Note: the PDK is modified. The flow below ran on IHP SG13G2 with a modified .lib file, in which the cells' delays, pin capacitances and power were randomly rescaled. The results are therefore not those of the original IHP SG13G2. The other PDK files (.lef, .gds, wire RC) are unchanged.

### config.mk
export PLATFORM = ihp-sg13g2
export DESIGN_NAME = back_pressure_gen
export DESIGN_NICKNAME = d
export VERILOG_FILES = /design/src/rtl/back_pressure_gen.sv
export SDC_FILE = /design/constraint.sdc
export NUM_CORES = 1
export LEC_CHECK = 0
export BUFFER_PORTS_ARGS = -buffer_cell sg13g2_buf_1
export CAP_MARGIN = 5
export CORE_MARGIN = 24
export CORE_UTILIZATION = 27
export DETAILED_ROUTE_END_ITERATION = 16
export LIB_FILES = /design/modified/sg13g2_stdcell_typ_1p20V_25C.lib
export PLACE_DENSITY = 0.45
export RECOVER_POWER = 50
export SYNTH_ARGS = -nofsm -noshare
export SYNTH_HDL_FRONTEND = slang
export SYNTH_SLANG_ARGS = --single-unit
export TNS_END_PERCENT = 50
### constraint.sdc
create_clock -name aclk -period 6.44 [get_ports aclk]
set_input_delay 1.288 -clock aclk [delete_from_list [all_inputs] [get_ports aclk]]
set_output_delay 1.288 -clock aclk [all_outputs]
set_load 0.02 [all_outputs]
### src/rtl/back_pressure_gen.sv
// back_pressure_gen: per-channel AXI-Stream tready generator with transfer/stall statistics.
//
// Each of NUM_CH sink channels gets a registered tready driven from one of four modes:
//   0 ALWAYS          - ready every cycle
//   1 PERIODIC        - cfg_on_cycles ready, cfg_off_cycles not ready, repeating (lockstep)
//   2 RANDOM          - ready when the channel LFSR low byte is below cfg_prob
//   3 POST_XFER_STALL - ready until a handshake, then cfg_off_cycles not ready
//
// Ports:
//   aclk, arst       clock, asynchronous active-high reset
//   cfg_en           0 forces tready low, parks the FSMs in ON and holds the LFSRs
//   cfg_mode         mode select (see above)
//   cfg_on_cycles    PERIODIC ready-phase length
//   cfg_off_cycles   PERIODIC not-ready length / POST_XFER_STALL stall length
//   cfg_prob         RANDOM ready threshold out of 256
//   stat_clr         synchronous clear of all statistics (wins over a same-cycle event)
//   tvalid           per-channel valid from the DUT
//   tready           per-channel ready to the DUT (registered)
//   xfer_cnt         saturating handshake counts, channel i at [i*CNT_W +: CNT_W]
//   stall_cnt        saturating tvalid & ~tready counts, same packing
module back_pressure_gen #(
    parameter int unsigned NUM_CH    = 4,
    parameter int unsigned CNT_W     = 16,
    parameter logic [15:0] LFSR_SEED = 16'hACE1
) (
    input  logic                    aclk,
    input  logic                    arst,
    input  logic                    cfg_en,
    input  logic [1:0]              cfg_mode,
    input  logic [CNT_W-1:0]        cfg_on_cycles,
    input  logic [CNT_W-1:0]        cfg_off_cycles,
    input  logic [7:0]              cfg_prob,
    input  logic                    stat_clr,
    input  logic [NUM_CH-1:0]       tvalid,
    output logic [NUM_CH-1:0]       tready,
    output logic [NUM_CH*CNT_W-1:0] xfer_cnt,
    output logic [NUM_CH*CNT_W-1:0] stall_cnt
);

    localparam logic [1:0]       ModeAlways   = 2'd0;
    localparam logic [1:0]       ModePeriodic = 2'd1;
    localparam logic [1:0]       ModeRandom   = 2'd2;
    localparam logic [1:0]       ModePostXfer = 2'd3;
    localparam logic [15:0]      LfsrTaps     = 16'hB400;
    localparam logic [CNT_W-1:0] CntMax       = {CNT_W{1'b1}};

    typedef enum logic [1:0] {StOn, StOff, StStall} state_e;

    // Copy of the previous cycle's configuration; any difference restarts the FSMs in ON.
    logic [1:0]       mode_q;
    logic [CNT_W-1:0] on_q;
    logic [CNT_W-1:0] off_q;
    logic [7:0]       prob_q;
    logic             cfg_chg;
    logic             on_zero;
    logic             off_zero;

    always_ff @(posedge aclk or posedge arst) begin
        if (arst) begin
            mode_q <= 2'd0;
            on_q   <= '0;
            off_q  <= '0;
            prob_q <= 8'd0;
        end else begin
            mode_q <= cfg_mode;
            on_q   <= cfg_on_cycles;
            off_q  <= cfg_off_cycles;
            prob_q <= cfg_prob;
        end
    end

    assign cfg_chg  = {cfg_mode, cfg_on_cycles, cfg_off_cycles, cfg_prob}
                      != {mode_q, on_q, off_q, prob_q};
    assign on_zero  = (cfg_on_cycles == '0);
    assign off_zero = (cfg_off_cycles == '0);

    for (genvar i = 0; i < NUM_CH; i++) begin : g_ch
        localparam logic [15:0] SeedRaw = LFSR_SEED ^ 16'(i + 1);
        localparam logic [15:0] Seed    = (SeedRaw == 16'h0000) ? 16'h0001 : SeedRaw;

        state_e           state_q;
        state_e           st_eff;
        logic [CNT_W-1:0] phase_q;
        logic [CNT_W-1:0] ph_eff;
        logic [CNT_W:0]   ph_inc;
        logic [15:0]      lfsr_q;
        logic [15:0]      lfsr_nxt;
        logic             ready_q;
        logic             hs;
        logic             stl;
        logic             per_on;
        logic [CNT_W-1:0] xfer_q;
        logic [CNT_W-1:0] stall_q;

        assign st_eff   = cfg_chg ? StOn : state_q;
        assign ph_eff   = cfg_chg ? '0 : phase_q;
        assign ph_inc   = {1'b0, ph_eff} + (CNT_W + 1)'(1);
        assign lfsr_nxt = {1'b0, lfsr_q[15:1]} ^ (lfsr_q[0] ? LfsrTaps : 16'h0000);
        assign hs       = tvalid[i] & ready_q;
        assign stl      = tvalid[i] & ~ready_q;

        // A zero-length phase is skipped: on=0 pins OFF, off=0 pins ON (off=0 wins).
        assign per_on = (st_eff == StOn) ? (!on_zero || off_zero) : off_zero;

        always_ff @(posedge aclk or posedge arst) begin
            if (arst) begin
                state_q <= StOn;
                phase_q <= '0;
                lfsr_q  <= Seed;
                ready_q <= 1'b0;
            end else if (!cfg_en) begin
                state_q <= StOn;
                phase_q <= '0;
                ready_q <= 1'b0;
            end else begin
                lfsr_q <= lfsr_nxt;
                unique case (cfg_mode)
                    ModeAlways: begin
                        state_q <= StOn;
                        phase_q <= '0;
                        ready_q <= 1'b1;
                    end
                    ModeRandom: begin
                        state_q <= StOn;
                        phase_q <= '0;
                        ready_q <= (lfsr_q[7:0] < cfg_prob);
                    end
                    ModePeriodic: begin
                        // phase counts cycles already emitted in the current state
                        if (per_on) begin
                            ready_q <= 1'b1;
                            if (off_zero) begin
                                state_q <= StOn;
                                phase_q <= '0;
                            end else if (ph_inc >= {1'b0, cfg_on_cycles}) begin
                                state_q <= StOff;
                                phase_q <= '0;
                            end else begin
                                state_q <= StOn;
                                phase_q <= ph_inc[CNT_W-1:0];
                            end
                        end else begin
                            ready_q <= 1'b0;
                            if (on_zero) begin
                                state_q <= StOff;
                                phase_q <= '0;
                            end else if (ph_inc >= {1'b0, cfg_off_cycles}) begin
                                state_q <= StOn;
                                phase_q <= '0;
                            end else begin
                                state_q <= StOff;
                                phase_q <= ph_inc[CNT_W-1:0];
                            end
                        end
                    end
                    ModePostXfer: begin
                        if (st_eff == StOn) begin
                            if (hs && !off_zero) begin
                                // the zero emitted on this edge is the first stall cycle
                                state_q <= StStall;
                                phase_q <= CNT_W'(1);
                                ready_q <= 1'b0;
                            end else begin
                                state_q <= StOn;
                                phase_q <= '0;
                                ready_q <= 1'b1;
                            end
                        end else if (ph_eff >= cfg_off_cycles) begin
                            state_q <= StOn;
                            phase_q <= '0;
                            ready_q <= 1'b1;
                        end else begin
                            state_q <= StStall;
                            phase_q <= ph_inc[CNT_W-1:0];
                            ready_q <= 1'b0;
                        end
                    end
                    default: begin
                        state_q <= StOn;
                        phase_q <= '0;
                        ready_q <= 1'b0;
                    end
                endcase
            end
        end

        always_ff @(posedge aclk or posedge arst) begin
            if (arst) begin
                xfer_q  <= '0;
                stall_q <= '0;
            end else if (stat_clr) begin
                xfer_q  <= '0;
                stall_q <= '0;
            end else begin
                if (hs && (xfer_q != CntMax)) begin
                    xfer_q <= xfer_q + CNT_W'(1);
                end
                if (stl && (stall_q != CntMax)) begin
                    stall_q <= stall_q + CNT_W'(1);
                end
            end
        end

        assign tready[i]                    = ready_q;
        assign xfer_cnt[i*CNT_W +: CNT_W]  = xfer_q;
        assign stall_cnt[i*CNT_W +: CNT_W] = stall_q;
    end

endmodule

### ihp-sg13g2_excerpts/config.mk
# From ihp-sg13g2/config.mk (excerpt)
# The design's config.mk overrides what is set with ?=.
export DONT_USE_CELLS += \
sg13g2_lgcp_1 \
sg13g2_sighold \
sg13g2_slgcp_1 \
sg13g2_dfrbp_2
export IO_PLACER_V ?= Metal2
export IO_PLACER_H ?= Metal3
export MIN_ROUTING_LAYER    ?= Metal2
export MAX_ROUTING_LAYER    ?= Metal5
### ihp-sg13g2_excerpts/tech.lef
# From ihp-sg13g2/lef/sg13g2_tech.lef (excerpt)
LAYER Metal1
  TYPE ROUTING ;
  DIRECTION HORIZONTAL ;
  PITCH 0.42 ;
  WIDTH 0.16 ;
END Metal1
LAYER Metal2
  TYPE ROUTING ;
  DIRECTION VERTICAL ;
  PITCH 0.48 ;
  WIDTH 0.20 ;
END Metal2
LAYER Metal3
  TYPE ROUTING ;
  DIRECTION HORIZONTAL ;
  PITCH 0.42 ;
  WIDTH 0.20 ;
END Metal3
LAYER Metal4
  TYPE ROUTING ;
  DIRECTION VERTICAL ;
  PITCH 0.48 ;
  WIDTH 0.20 ;
END Metal4
LAYER Metal5
  TYPE ROUTING ;
  DIRECTION HORIZONTAL ;
  PITCH 0.42 ;
  WIDTH 0.20 ;
END Metal5
# From ihp-sg13g2/lef/sg13g2_stdcell.lef (excerpt)
SITE CoreSite
  CLASS CORE ;
  SIZE 0.48 BY 3.78 ;
END CoreSite
### ihp-sg13g2_excerpts/setRC.tcl
# From ihp-sg13g2/setRC.tcl (excerpt)
# Resistance in kohm and capacitance in pF, per um of wire. Final timing uses extracted values instead.
set_layer_rc -layer Metal2 -resistance 2.53519E-03 -capacitance 1.69121E-04
set_layer_rc -layer Metal3 -resistance 1.54329E-03 -capacitance 1.82832E-04
set_layer_rc -layer Metal4 -resistance 6.31424E-04 -capacitance 1.66454E-04
set_layer_rc -layer Metal5 -resistance 6.84051E-04 -capacitance 8.57431E-05
set_wire_rc -signal -resistance 2.07259E-03 -capacitance 1.73072E-04
set_wire_rc -clock -resistance 2.48603E-03 -capacitance 1.44812E-04
### ihp-sg13g2_excerpts/modified/cells.lib
/* Modified .lib (not the original IHP SG13G2 values) */
/* Excerpt of the modified library that the flow read. Cells: for some kinds of gate, the type with
   the most total area after synthesis. Some cells of the worst setup path after layout are
   included. Some of that path's arcs have their delay table, with only the index points near the
   path's slews and loads. Of an arc's conditions, only those that set its delay on the path are
   kept. The other tables are samples, cut to their first index points. Everything else is left out.
   */
/* /design/modified/sg13g2_stdcell_typ_1p20V_25C.lib (modified) */
library (sg13g2_stdcell_typ_1p20V_25C) {
  delay_model : table_lookup;
  capacitive_load_unit (1,pf);
  leakage_power_unit : "1pW";
  time_unit : "1ns";
  voltage_unit : "1V";
  input_threshold_pct_fall : 50;
  input_threshold_pct_rise : 50;
  nom_voltage : 1.2;
  output_threshold_pct_fall : 50;
  output_threshold_pct_rise : 50;
  slew_lower_threshold_pct_fall : 20;
  slew_lower_threshold_pct_rise : 20;
  slew_upper_threshold_pct_fall : 80;
  slew_upper_threshold_pct_rise : 80;
  power_lut_template (POWER_7x7ds1) {
    variable_1 : input_transition_time;
    variable_2 : total_output_net_capacitance;
  }
  lu_table_template (TIMING_DELAY_7x7ds1) {
    variable_1 : input_net_transition;
    variable_2 : total_output_net_capacitance;
  }
  power_lut_template (passive_POWER_7x1ds1) {
    variable_1 : input_transition_time;
  }
  cell (sg13g2_a21oi_1) {
    area : 9.072;
    cell_leakage_power : 68.6862;
    pin (Y) {
      direction : "output";
      function : "!((A1*A2)+B1)";
      max_capacitance : 0.3;
    }
    pin (A1) {
      direction : "input";
      capacitance : 0.00204947;
    }
    pin (A2) {
      direction : "input";
      capacitance : 0.00207365;
    }
    pin (B1) {
      direction : "input";
      capacitance : 0.00195724;
    }
  }
  cell (sg13g2_a22oi_1) {
    area : 10.8486;
    pin (Y) {
      direction : "output";
      function : "!((A1*A2)+(B1*B2))";
      max_capacitance : 0.3;
      timing () {
        related_pin : "B1";
        timing_sense : negative_unate;
        timing_type : combinational;
        when : "(A1 * !A2)";
        cell_rise (TIMING_DELAY_7x7ds1) {
          index_1 ("0.0186, 0.0966");
          index_2 ("0.0234, 0.039, 0.0648, 0.108");
          values ( \
            "0.261213, 0.385691, 0.591214, 0.935103", \
            "0.310813, 0.435676, 0.641479, 0.985929" \
          );
        }
      }
    }
    pin (A1) {
      direction : "input";
      capacitance : 0.00211045;
    }
    pin (A2) {
      direction : "input";
      capacitance : 0.00210507;
    }
    pin (B1) {
      direction : "input";
      capacitance : 0.00206575;
    }
    pin (B2) {
      direction : "input";
      capacitance : 0.00205047;
    }
  }
  cell (sg13g2_and4_1) {
    area : 14.5152;
    cell_leakage_power : 110.894;
    pin (X) {
      direction : "output";
      function : "(A*B*C*D)";
      max_capacitance : 0.3;
      timing () {
        related_pin : "D";
        timing_sense : positive_unate;
        timing_type : combinational;
        cell_rise (TIMING_DELAY_7x7ds1) {
          index_1 ("0.3294, 0.6408, 1.263");
          index_2 ("0.039, 0.0648");
          values ( \
            "0.497559, 0.600076", \
            "0.572512, 0.675022", \
            "0.680246, 0.784163" \
          );
        }
      }
    }
    pin (A) {
      direction : "input";
      capacitance : 0.00165884;
    }
    pin (B) {
      direction : "input";
      capacitance : 0.00174705;
    }
    pin (C) {
      direction : "input";
      capacitance : 0.00174383;
    }
    pin (D) {
      direction : "input";
      capacitance : 0.0017494;
    }
  }
  cell (sg13g2_buf_1) {
    area : 7.2576;
    cell_leakage_power : 65.087;
    pin (X) {
      direction : "output";
      function : "A";
      max_capacitance : 0.3;
      timing () {
        related_pin : "A";
        timing_sense : positive_unate;
        timing_type : combinational;
        cell_rise (TIMING_DELAY_7x7ds1) {
          index_1 ("0.0186, 0.0966, 0.174, 0.3294, 0.6408");
          index_2 ("0.0234, 0.039, 0.0648, 0.108");
          values ( \
            "0.147603, 0.20338, 0.295448, 0.44924", \
            "0.191012, 0.24688, 0.338803, 0.492831", \
            "0.218597, 0.274359, 0.366437, 0.520259", \
            "0.259461, 0.315118, 0.40678, 0.560421", \
            "0.31873, 0.37391, 0.465455, 0.618525" \
          );
        }
      }
    }
    pin (A) {
      direction : "input";
      capacitance : 0.00160701;
    }
  }
  cell (sg13g2_dfrbpq_1) {
    area : 48.9888;
    cell_leakage_power : 551.357;
    pin (Q) {
      direction : "output";
      function : "IQ";
      max_capacitance : 0.3;
      timing () {
        related_pin : "CLK";
        timing_sense : non_unate;
        timing_type : rising_edge;
        cell_rise (TIMING_DELAY_7x7ds1) {
          index_1 ("0.0186, 0.0966");
          index_2 ("0.001, 0.0234, 0.039");
          values ( \
            "0.151623, 0.214909, 0.256926", \
            "0.188067, 0.251911, 0.29404" \
          );
        }
      }
    }
    pin (CLK) {
      direction : "input";
      capacitance : 0.00216035;
      internal_power () {
        rise_power (passive_POWER_7x1ds1) {
          index_1 ("0.0186, 0.0966");
          values ( \
            "0.0149132, 0.0143917" \
          );
        }
      }
    }
    pin (D) {
      direction : "input";
      capacitance : 0.0011073;
    }
    pin (RESET_B) {
      direction : "input";
      capacitance : 0.00396759;
    }
    ff (IQ,IQN) {
      clear : "RESET_B'";
      clocked_on : "CLK";
      next_state : "D";
    }
  }
  cell (sg13g2_inv_1) {
    area : 5.4432;
    cell_leakage_power : 38.432;
    pin (Y) {
      direction : "output";
      function : "!(A)";
      max_capacitance : 0.3;
      timing () {
        related_pin : "A";
        timing_sense : negative_unate;
        timing_type : combinational;
        cell_rise (TIMING_DELAY_7x7ds1) {
          index_1 ("0.0186, 0.0966, 0.174");
          index_2 ("0.001, 0.0234");
          values ( \
            "0.0228268, 0.0942356", \
            "0.0442151, 0.141391", \
            "0.0548998, 0.178743" \
          );
        }
      }
    }
    pin (A) {
      direction : "input";
      capacitance : 0.00252336;
    }
  }
  cell (sg13g2_mux2_1) {
    area : 18.144;
    cell_leakage_power : 211.852;
    pin (X) {
      direction : "output";
      function : "(!S*A0)+(S*A1)";
      max_capacitance : 0.3;
      timing () {
        related_pin : "A0";
        timing_sense : positive_unate;
        timing_type : combinational;
        cell_rise (TIMING_DELAY_7x7ds1) {
          index_1 ("0.0186, 0.0966");
          index_2 ("0.001, 0.0234");
          values ( \
            "0.0598771, 0.1134", \
            "0.0867929, 0.140568" \
          );
        }
      }
    }
    pin (A0) {
      direction : "input";
      capacitance : 0.00241908;
    }
    pin (A1) {
      direction : "input";
      capacitance : 0.00250961;
    }
    pin (S) {
      direction : "input";
      capacitance : 0.00439377;
    }
  }
  cell (sg13g2_nand2_1) {
    area : 7.2576;
    cell_leakage_power : 86.9328;
    pin (Y) {
      direction : "output";
      function : "!(A*B)";
      max_capacitance : 0.3;
    }
    pin (A) {
      direction : "input";
      capacitance : 0.00265506;
    }
    pin (B) {
      direction : "input";
      capacitance : 0.00273987;
    }
  }
  cell (sg13g2_nand4_1) {
    area : 10.8864;
    pin (Y) {
      direction : "output";
      function : "!(A*B*C*D)";
      max_capacitance : 0.3;
      timing () {
        related_pin : "B";
        timing_sense : negative_unate;
        timing_type : combinational;
        cell_fall (TIMING_DELAY_7x7ds1) {
          index_1 ("0.0966, 0.174");
          index_2 ("0.0234, 0.039, 0.0648");
          values ( \
            "0.303723, 0.436492, 0.655872", \
            "0.336523, 0.470268, 0.689475" \
          );
        }
      }
    }
    pin (A) {
      direction : "input";
      capacitance : 0.00264135;
    }
    pin (B) {
      direction : "input";
      capacitance : 0.00276951;
    }
    pin (C) {
      direction : "input";
      capacitance : 0.00278674;
    }
    pin (D) {
      direction : "input";
      capacitance : 0.00275939;
    }
  }
  cell (sg13g2_nor2_1) {
    area : 7.2576;
    cell_leakage_power : 66.3388;
    pin (Y) {
      direction : "output";
      function : "!(A+B)";
      max_capacitance : 0.3;
      internal_power () {
        related_pin : "B";
        rise_power (POWER_7x7ds1) {
          index_1 ("0.0186, 0.0966");
          index_2 ("0.001, 0.0234, 0.039");
          values ( \
            "0.00210409, 0.00249764, 0.0025", \
            "0.00202551, 0.00225905, 0.0022925" \
          );
        }
      }
    }
    pin (A) {
      direction : "input";
      capacitance : 0.00307109;
    }
    pin (B) {
      direction : "input";
      capacitance : 0.00294825;
    }
  }
  cell (sg13g2_nor4_1) {
    area : 10.8864;
    pin (Y) {
      direction : "output";
      function : "!(A+B+C+D)";
      max_capacitance : 0.3;
      timing () {
        related_pin : "C";
        timing_sense : negative_unate;
        timing_type : combinational;
        cell_rise (TIMING_DELAY_7x7ds1) {
          index_1 ("0.0966, 0.174");
          index_2 ("0.001, 0.0234");
          values ( \
            "0.141017, 0.452849", \
            "0.160715, 0.481247" \
          );
        }
      }
    }
    pin (A) {
      direction : "input";
      capacitance : 0.00301662;
    }
    pin (B) {
      direction : "input";
      capacitance : 0.00303303;
    }
    pin (C) {
      direction : "input";
      capacitance : 0.00300205;
    }
    pin (D) {
      direction : "input";
      capacitance : 0.00286092;
    }
  }
  cell (sg13g2_o21ai_1) {
    area : 9.072;
    cell_leakage_power : 115.242;
    pin (Y) {
      direction : "output";
      function : "!((A1+A2)*B1)";
      max_capacitance : 0.3;
      timing () {
        related_pin : "B1";
        timing_sense : negative_unate;
        timing_type : combinational;
        when : "(!A1 * A2)";
        cell_rise (TIMING_DELAY_7x7ds1) {
          index_1 ("0.0966, 0.174");
          index_2 ("0.001, 0.0234, 0.039");
          values ( \
            "0.0409934, 0.12075, 0.164558", \
            "0.0512601, 0.150429, 0.197826" \
          );
        }
      }
    }
    pin (A1) {
      direction : "input";
      capacitance : 0.00256238;
    }
    pin (A2) {
      direction : "input";
      capacitance : 0.00253886;
    }
    pin (B1) {
      direction : "input";
      capacitance : 0.00243932;
    }
  }
  cell (sg13g2_or2_1) {
    area : 9.072;
    cell_leakage_power : 111.448;
    pin (X) {
      direction : "output";
      function : "(A+B)";
      max_capacitance : 0.3;
      timing () {
        related_pin : "A";
        timing_sense : positive_unate;
        timing_type : combinational;
        cell_rise (TIMING_DELAY_7x7ds1) {
          index_1 ("0.0186, 0.0966, 0.174");
          index_2 ("0.001, 0.0234, 0.039");
          values ( \
            "0.043966, 0.095426, 0.129304", \
            "0.0729537, 0.124822, 0.158741", \
            "0.0916477, 0.144194, 0.178081" \
          );
        }
      }
    }
    pin (A) {
      direction : "input";
      capacitance : 0.00180219;
    }
    pin (B) {
      direction : "input";
      capacitance : 0.0016769;
    }
  }
  cell (sg13g2_xnor2_1) {
    area : 14.5152;
    cell_leakage_power : 144.128;
    pin (Y) {
      direction : "output";
      function : "!(A^B)";
      max_capacitance : 0.3;
      timing () {
        related_pin : "A";
        timing_sense : positive_unate;
        timing_type : combinational;
        when : "B";
        cell_rise (TIMING_DELAY_7x7ds1) {
          index_1 ("0.3294, 0.6408, 1.263");
          index_2 ("0.001, 0.0234");
          values ( \
            "0.196231, 0.287314", \
            "0.249566, 0.349548", \
            "0.319511, 0.435186" \
          );
        }
      }
      internal_power () {
        related_pin : "B";
        rise_power (POWER_7x7ds1) {
          index_1 ("0.0186, 0.0966, 0.174");
          index_2 ("0.001, 0.0234");
          values ( \
            "0.00652282, 0.00649571", \
            "0.00624633, 0.0063756", \
            "0.0062509, 0.00638703" \
          );
        }
      }
    }
    pin (A) {
      direction : "input";
      capacitance : 0.00528448;
    }
    pin (B) {
      direction : "input";
      capacitance : 0.00478301;
    }
  }
}
(results with the modified .lib)
# After elaboration in Yosys (flattened, before gate mapping)
# Cells that the tools add are included.
[word_totals]
reg_bits = 310
ramBits = 0
wordCells = 251
latchBits = 0
in_bits = 50
romBits = 0
out_inout_bits = 132
memories = 0
[op_classes]
magnitude_cmp = 16
n_div = 0
shifts = 0
eq_ne = 12
n_mux = 136
n_mul = 0
bitwise = 16
reduce_logical = 31
add_sub_neg = 12
[op_table]
columns = ["operator", "n"]
rows = [
  ["$mux W16", 56],
  ["$pmux W16 S3", 4],
  ["$ge A17 B16 Y1", 8],
  ["$add A16 B1 Y16 const B", 8],
  ["$ne A16 B16 Y1 const B", 8],
  ["$add A16 B1 Y17 const B", 4],
  ["$ge A16 B16 Y1", 4],
  ["$xor A15 B16 Y16", 4],
  ["$mux W2", 24],
  ["$mux W1", 44],
  ["$ne A42 B42 Y1", 1],
  ["$logic_not A16 Y1", 2],
  ["$lt A8 B8 Y1", 4],
  ["$pmux W2 S3", 4],
  ["$pmux W1 S4", 4],
  ["$reduce_bool A2 Y1", 8],
  ["$logic_and A1 B1 Y1", 12],
  ["$logic_not A2 Y1", 5],
  ["$and A1 B1 Y1", 8],
  ["$eq A2 B2 Y1 const B", 2],
  ["$not A1 Y1", 4],
  ["$eq A2 B1 Y1 const B", 1],
  ["$logic_not A1 Y1", 2],
  ["$reduce_or A2 Y1", 1],
  ["$logic_or A1 B1 Y1", 1],
]

# Logic depth before layout (Yosys ltp)
[depth]
ltp_word = 9
depth_mapped = 21

# Least setup slack after synthesis
# No wires, ideal clock.
[synth_path]
path_kind = "input -> register"
start = "input port cfg_prob[3]"
end = "register g_ch[0].phase_q[10]"
required_time_ns = 6.320
path_buffers = 6
slack_ns = 2.602
path_stages = 18
arrival_ns = 3.719
cell_sequence = "buf_4 > xnor2_1 > nand4_1 > nor3_1 > buf_8 > and4_1 > buf_8 > buf_16 > nand3_1 > and4_1 > a221oi_1 > o21ai_1 > a221oi_1 > a22oi_1 > buf_8 > nand2b_2 > buf_16 > nor2_2"
[synth_between]
elab_chain_cells = 9
elab_cells_between_ends = 18
cone_classes = "1 x add/sub; 3 x order compare; 1 x eq/ne; 12 x mux; 1 x reduce/logical"
[synth_rtl]
columns = ["item", "line", "text"]
rows = [
  ["start, declared", "32", "input logic [7:0] cfg_prob,"],
  ["$ne A42 B42 Y1 *", "73", "!= {mode_q, on_q, off_q, prob_q};"],
  ["$mux W16", "96", "assign ph_eff = cfg_chg ? '0 : phase_q;"],
  ["$add A16 B1 Y17", "97", "assign ph_inc = {1'b0, ph_eff} + (CNT_W + 1)'(1);"],
  ["$ge A17 B16 Y1 (on tied branches)", "147, 135", ""],
  ["$mux W16 (on tied branches)", "147, 135", ""],
  ["$mux W16 (on tied branches)", "144, 132", ""],
  ["$mux W16", "130", "if (per_on) begin"],
  ["$pmux W16 S3 *", "117", "unique case (cfg_mode)"],
  ["$mux W16 *", "111", "end else if (!cfg_en) begin"],
  ["end signal, assigned", "140", "phase_q <= ph_inc[CNT_W-1:0];"],
  ["end signal, assigned", "152", "phase_q <= ph_inc[CNT_W-1:0];"],
  ["end signal, assigned", "174", "phase_q <= ph_inc[CNT_W-1:0];"],
  ["end, declared", "83", "logic [CNT_W-1:0] phase_q;"],
]
# Every way passes the cells marked *; elsewhere a longest branch is shown, timed or not.
# A chain may end at the register's enable or synchronous reset.

# Final worst setup path
[layout_path]
start = "input port cfg_on_cycles[10]"
end = "register g_ch[2].phase_q[1]"
[layout_between]
elab_chain_cells = 9
elab_cells_between_ends = 21
cone_classes = "1 x add/sub; 3 x order compare; 1 x eq/ne; 12 x mux; 4 x reduce/logical"
[layout_rtl]
columns = ["item", "line", "text"]
rows = [
  ["start, declared", "30", "input logic [CNT_W-1:0] cfg_on_cycles,"],
  ["$ne A42 B42 Y1", "73", ""],
  ["$mux W16", "96", ""],
  ["$add A16 B1 Y17", "97", ""],
  ["$ge A17 B16 Y1 (on tied branches)", "147, 135", ""],
  ["$mux W16 (on tied branches)", "147, 135", ""],
  ["$mux W16 (on tied branches)", "144, 132", ""],
  ["$mux W16", "130", ""],
  ["$pmux W16 S3 *", "117", ""],
  ["$mux W16 *", "111", ""],
  ["end signal, assigned", "140", ""],
  ["end signal, assigned", "152", ""],
  ["end signal, assigned", "174", ""],
  ["end, declared", "83", ""],
]
# Marks and branches as above.

# Cells and area after synthesis, for the excerpt's cell types
[synth_cells_by_type]
columns = ["cell", "n", "area_um2"]
rows = [
  ["dfrbpq_1", 310, 15186.5],
  ["nor2_1", 326, 2366.0],
  ["xnor2_1", 155, 2249.9],
  ["o21ai_1", 223, 2023.1],
  ["buf_1", 265, 1923.3],
  ["a21oi_1", 167, 1515.0],
  ["nand2_1", 181, 1313.6],
  ["nand4_1", 85, 925.3],
  ["mux2_1", 42, 762.0],
  ["inv_1", 107, 582.4],
  ["a22oi_1", 46, 499.0],
  ["and4_1", 30, 435.5],
  ["nor4_1", 36, 391.9],
  ["or2_1", 26, 235.9],
  ["types not in the excerpt (23)", 736, 8945.0],
  ["all cells", 2735, 39354.4],
]

# Worst setup path after layout, arc by arc
# Extracted parasitics: loads include the wires, and delays are computed at the effective capacitance, not at the whole load.
[layout_path_start]
path_kind = "input -> register"
input_arrival_ns = 1.2880
[layout_arcs]
columns = ["cell", "pins", "edge_in_out", "wire_delay_in_ns", "input_slew_ns", "load_cap_pF", "cell_delay_ns", "out_arrival_ns"]
rows = [
  ["buf_1", "A to X", "rise to rise", 0.0002, 0.0005, 0.0712, 0.3064, 1.5946],
  ["xnor2_1", "A to Y", "rise to rise", 0.0023, 0.3754, 0.0035, 0.2146, 1.8115],
  ["nand4_1", "B to Y", "rise to fall", 0.0000, 0.1259, 0.0397, 0.4543, 2.2658],
  ["nor4_2", "D to Y", "fall to rise", 0.0019, 0.4873, 0.0229, 0.3684, 2.6361],
  ["and4_1", "D to X", "rise to rise", 0.0005, 0.3474, 0.0398, 0.5049, 3.1415],
  ["buf_1", "A to X", "rise to rise", 0.0006, 0.2541, 0.0311, 0.2668, 3.4090],
  ["buf_1", "A to X", "rise to rise", 0.0006, 0.1709, 0.0385, 0.2706, 3.6802],
  ["buf_1", "A to X", "rise to rise", 0.0012, 0.2079, 0.0412, 0.2904, 3.9718],
  ["a21oi_1", "A1 to Y", "rise to fall", 0.0007, 0.2218, 0.0073, 0.1839, 4.1564],
  ["nor4_1", "C to Y", "fall to rise", 0.0000, 0.1285, 0.0046, 0.2003, 4.3568],
  ["a221oi_1", "B1 to Y", "rise to fall", 0.0001, 0.1681, 0.0036, 0.1514, 4.5083],
  ["o21ai_1", "B1 to Y", "fall to rise", 0.0000, 0.1349, 0.0086, 0.0765, 4.5848],
  ["a22oi_1", "A2 to Y", "rise to fall", 0.0001, 0.1008, 0.0060, 0.1417, 4.7266],
  ["a21o_1", "A1 to X", "fall to fall", 0.0000, 0.1303, 0.0050, 0.1962, 4.9228],
  ["a22oi_1", "B1 to Y", "fall to rise", 0.0000, 0.0453, 0.0396, 0.4075, 5.3303],
  ["buf_1", "A to X", "rise to rise", 0.0011, 0.4904, 0.0342, 0.3281, 5.6595],
  ["nor3_1", "B to Y", "rise to fall", 0.0005, 0.1882, 0.0027, 0.0932, 5.7532],
]
[layout_path_end]
arrival_ns = 5.7532
required_time_ns = 6.6697
slack_ns = 0.9165

(results with the modified .lib)
==> metrics.txt <==
post-synth top area cell=dfrbpq_1; FILL cells=9,871; MaxCap Viol Count=0; RSZ-0062 raised after global routing=false; Worst setup SP type=input port; initial antenna violation count=1; CTS tree=built; n_diodes=0; dominant cells by area after synthesis=dfrbpq_1 (39%), nor2_1 (6.0%), xnor2_1 (5.7%); die area=0.185 sq mm; drt first pass iters=5; most used cell, CP=buf_1; Rows=100; Hold Path Class=register to register; synthesized instance count=2,735; crit-path max FO=8; Post-Syn Nets=2,785; port buffer count=181; pre-CTS setup slack=0.687 ns; antenna viol nets, final=0; CP arrival=5.75 ns; share of the synthesized area in the top cell type=38.6%; Post-Route WL=105 mm; Power Total=5.96 mW; Avg WL per Cell=37.5 um; status=complete, no violations; Starting Density=27.3%; CTS root buf=buf_16; Leak=6430 nW; final worst slack=0.917 ns; average size of a mapped cell=14.4 sq um; cell area power density=147 mW/mm^2; Final Max Tran Viols=0; # resized after CTS=0; Placed Area=0.0382 sq mm; post-route cell area=0.0404 sq mm; DR vias/cell=6.96; Synth cell types=37; Fmax=0.181 GHz; Area Growth Syn to Fin=2.69%; Num CTS Buffers=48; CP endpoint kind=register; Layout Nets=2,845; DP HPWL=85.0 mm; Vert. Die Dim=430 um; Metal3 WL=49.4 mm; share of layout cells above drive strength 1=3.01%; Hold Vio Cnt, Final=0; first-pass GRT wire length=153 mm; total number of vias=19.4k; DRT Metal2 WL=50.7 mm; core box area=0.144 sq mm; final core utilization=28.0%; relative slew slack=66.5%; RD Place Congestion=0.551; first-iteration detailed-routing DRC count=1,175; GR Util All Layers=7.23%; total setup buffers inserted after CTS=0; boundary pin count=182; clk buf depth=3; pin count of the biggest net entering global routing=9; WL Metal4=4.66 mm; Final TNS setup=0 ns; Clock Skews=0.0182 ns; synthesized area=0.0394 sq mm; Seq cells post-synth=310; delay-heaviest family, CP=simple AND/OR/NAND/NOR gates; Die Wd=430 um; Crit path required time=6.67 ns; Remaining Overflow, GRT=0; Tcrit/Tclk final=85.8%; # H-tree levels=3; max-fanout violation count=0; Tmin final=5.52 ns; # hold bufs at CTS=0; Buf/Inv on CP=5; VDD IR-drop max=3610 uV; Final setup viols=0; critical path class=input port to register; register area share after synthesis=38.6%; vias in the first global route=19.6k; Clk Latency, worst-skew pair=0.36 ns; cells along the critical path=buf_1 -> xnor2_1 -> nand4_1 -> nor4_2 -> and4_1 -> buf_1 -> buf_1 -> buf_1 -> a21oi_1 -> nor4_1 -> a221oi_1 -> o21ai_1 -> a22oi_1 -> a21o_1 -> a22oi_1 -> buf_1 -> nor3_1; drt drc=0; slowest stage cell, crit path=and4_1; Slowest Stage Delay on Critical Path=0.50 ns; CTS clock-pin slew for the worst setup and hold paths=0.03 ns; clock sinks=310; YS warnings=1; worst slew pin tran=0.841 ns; tap cells=0
-- registers in the layout (all words and copies together), names as in the netlist, 4 cells and up --
name          cells
g_ch.stall_q     64
off_q            16
g_ch.state_q      8
g_ch.ready_q      4
g_ch.xfer_q      64
on_q             16
prob_q            8
g_ch.phase_q     64
g_ch.lfsr_q      64
-- kinds of logic after synthesis --
family,count (synthesis),share of synthesized area (%)
multiplexers,42,1.94
AO/OA/AOI/OAI,518,13.1
XOR/XNOR,244,9.00
buffers and inverters,508,12.1
AND/OR/NAND/NOR,1113,25.3
flip-flops,310,38.6
-- final cells by class --
| cell class | instances | area, sq um | area share (%) |
|---|---|---|---|
| Multi-Input combinational cell | 1917 | 19400 | 48.1 |
| Sequential cell | 310 | 15200 | 37.6 |
| Timing Repair Buffer | 411 | 2990 | 7.40 |
| Clock buffer | 49 | 2220 | 5.50 |
| Inverter | 107 | 582 | 1.44 |
| Clock inverter | 1 | 7.26 | 0.0180 |
-- cells in the final DEF (no fill, tap or decap), drive strengths merged, types with 52 or more instances in the layout --
cell type  synthesis  layout
buf              401     460
nor2             336     336
dfrbpq           310     310
o21ai            223     223
nand2            181     181
a21oi            168     168
xnor2            155     155
nand3            113     113
inv              107     108
nor3              99      99
xor2              89      89
nand4             85      85
nand2b            52      52
-- through the flow --
stage               cells  hold WS (ns)
detailed placement   2745         0.267
global route         2795         0.289
CTS                  2795         0.278
global placement     2745         0.268
finish               2795         0.279
floorplan            2735         0.250
-- final timing paths --
check,startpoint,to,slack [ns],cells past startpoint
setup / recovery,cfg_on_cycles[10],g_ch[2].phase_q[1]$_DFF_PP0_,0.92,17
hold reg to reg,g_ch[2].lfsr_q[12]$_DFFE_PP0P_,g_ch[2].lfsr_q[12]$_DFFE_PP0P_,0.28,1
max in group asynchronous,arst,g_ch[0].stall_q[2]$_DFFE_PP0P_,3.43,8
setup reg to reg,off_q[9]$_DFF_PP0_,g_ch[2].phase_q[1]$_DFF_PP0_,2.01,16
min in group asynchronous,arst,g_ch[3].stall_q[3]$_DFFE_PP0P_,1.30,2
hold / removal,g_ch[2].lfsr_q[12]$_DFFE_PP0P_,g_ch[2].lfsr_q[12]$_DFFE_PP0P_,0.28,1
-- power by group --
| part | internal (mW) | total, mW | switching (mW) |
|---|---|---|---|
| Clock | 1.23 | 1.75 | 0.519 |
| Sequential | 3.77 | 3.84 | 0.0757 |
| Combinational | 0.153 | 0.360 | 0.207 |
| Total | 5.15 | 5.96 | 0.801 |
-- synth_stat cells (all sizes together) --
cell,instances
inv,107
mux2,42
dfrbpq,310
nor3,99
and4,30
nor4,44
and2,44
buf,401
nand3b,13
nand4,85
or4,6
a21oi,168
nand2b,52
a22oi,46
nor2b,48
or3,11
a221oi,51
xor2,89
o21ai,223
nor2,336
a21o,30
and3,25
or2,26
nand3,113
nand2,181
xnor2,155
-- worst register-to-register path, delay by kind of cell (launching register included) --
kind | cells | stage delay [ns]
flops | 1 | 0.17
buf+inv | 4 | 1.16
xor+xnor | 1 | 0.11
simple gates | 5 | 1.73
compound gates | 6 | 1.16
-- metal layers --
metal	vias up	global-route usage, %	part of all wire, %
Metal1	9501	-	-
Metal2	9340	16.8	48
Metal3	587	12.3	47
Metal4	17	0.276	4.4
Metal5	-	0.0221	0.21
Note: power is estimated with default switching activity, not from simulation.
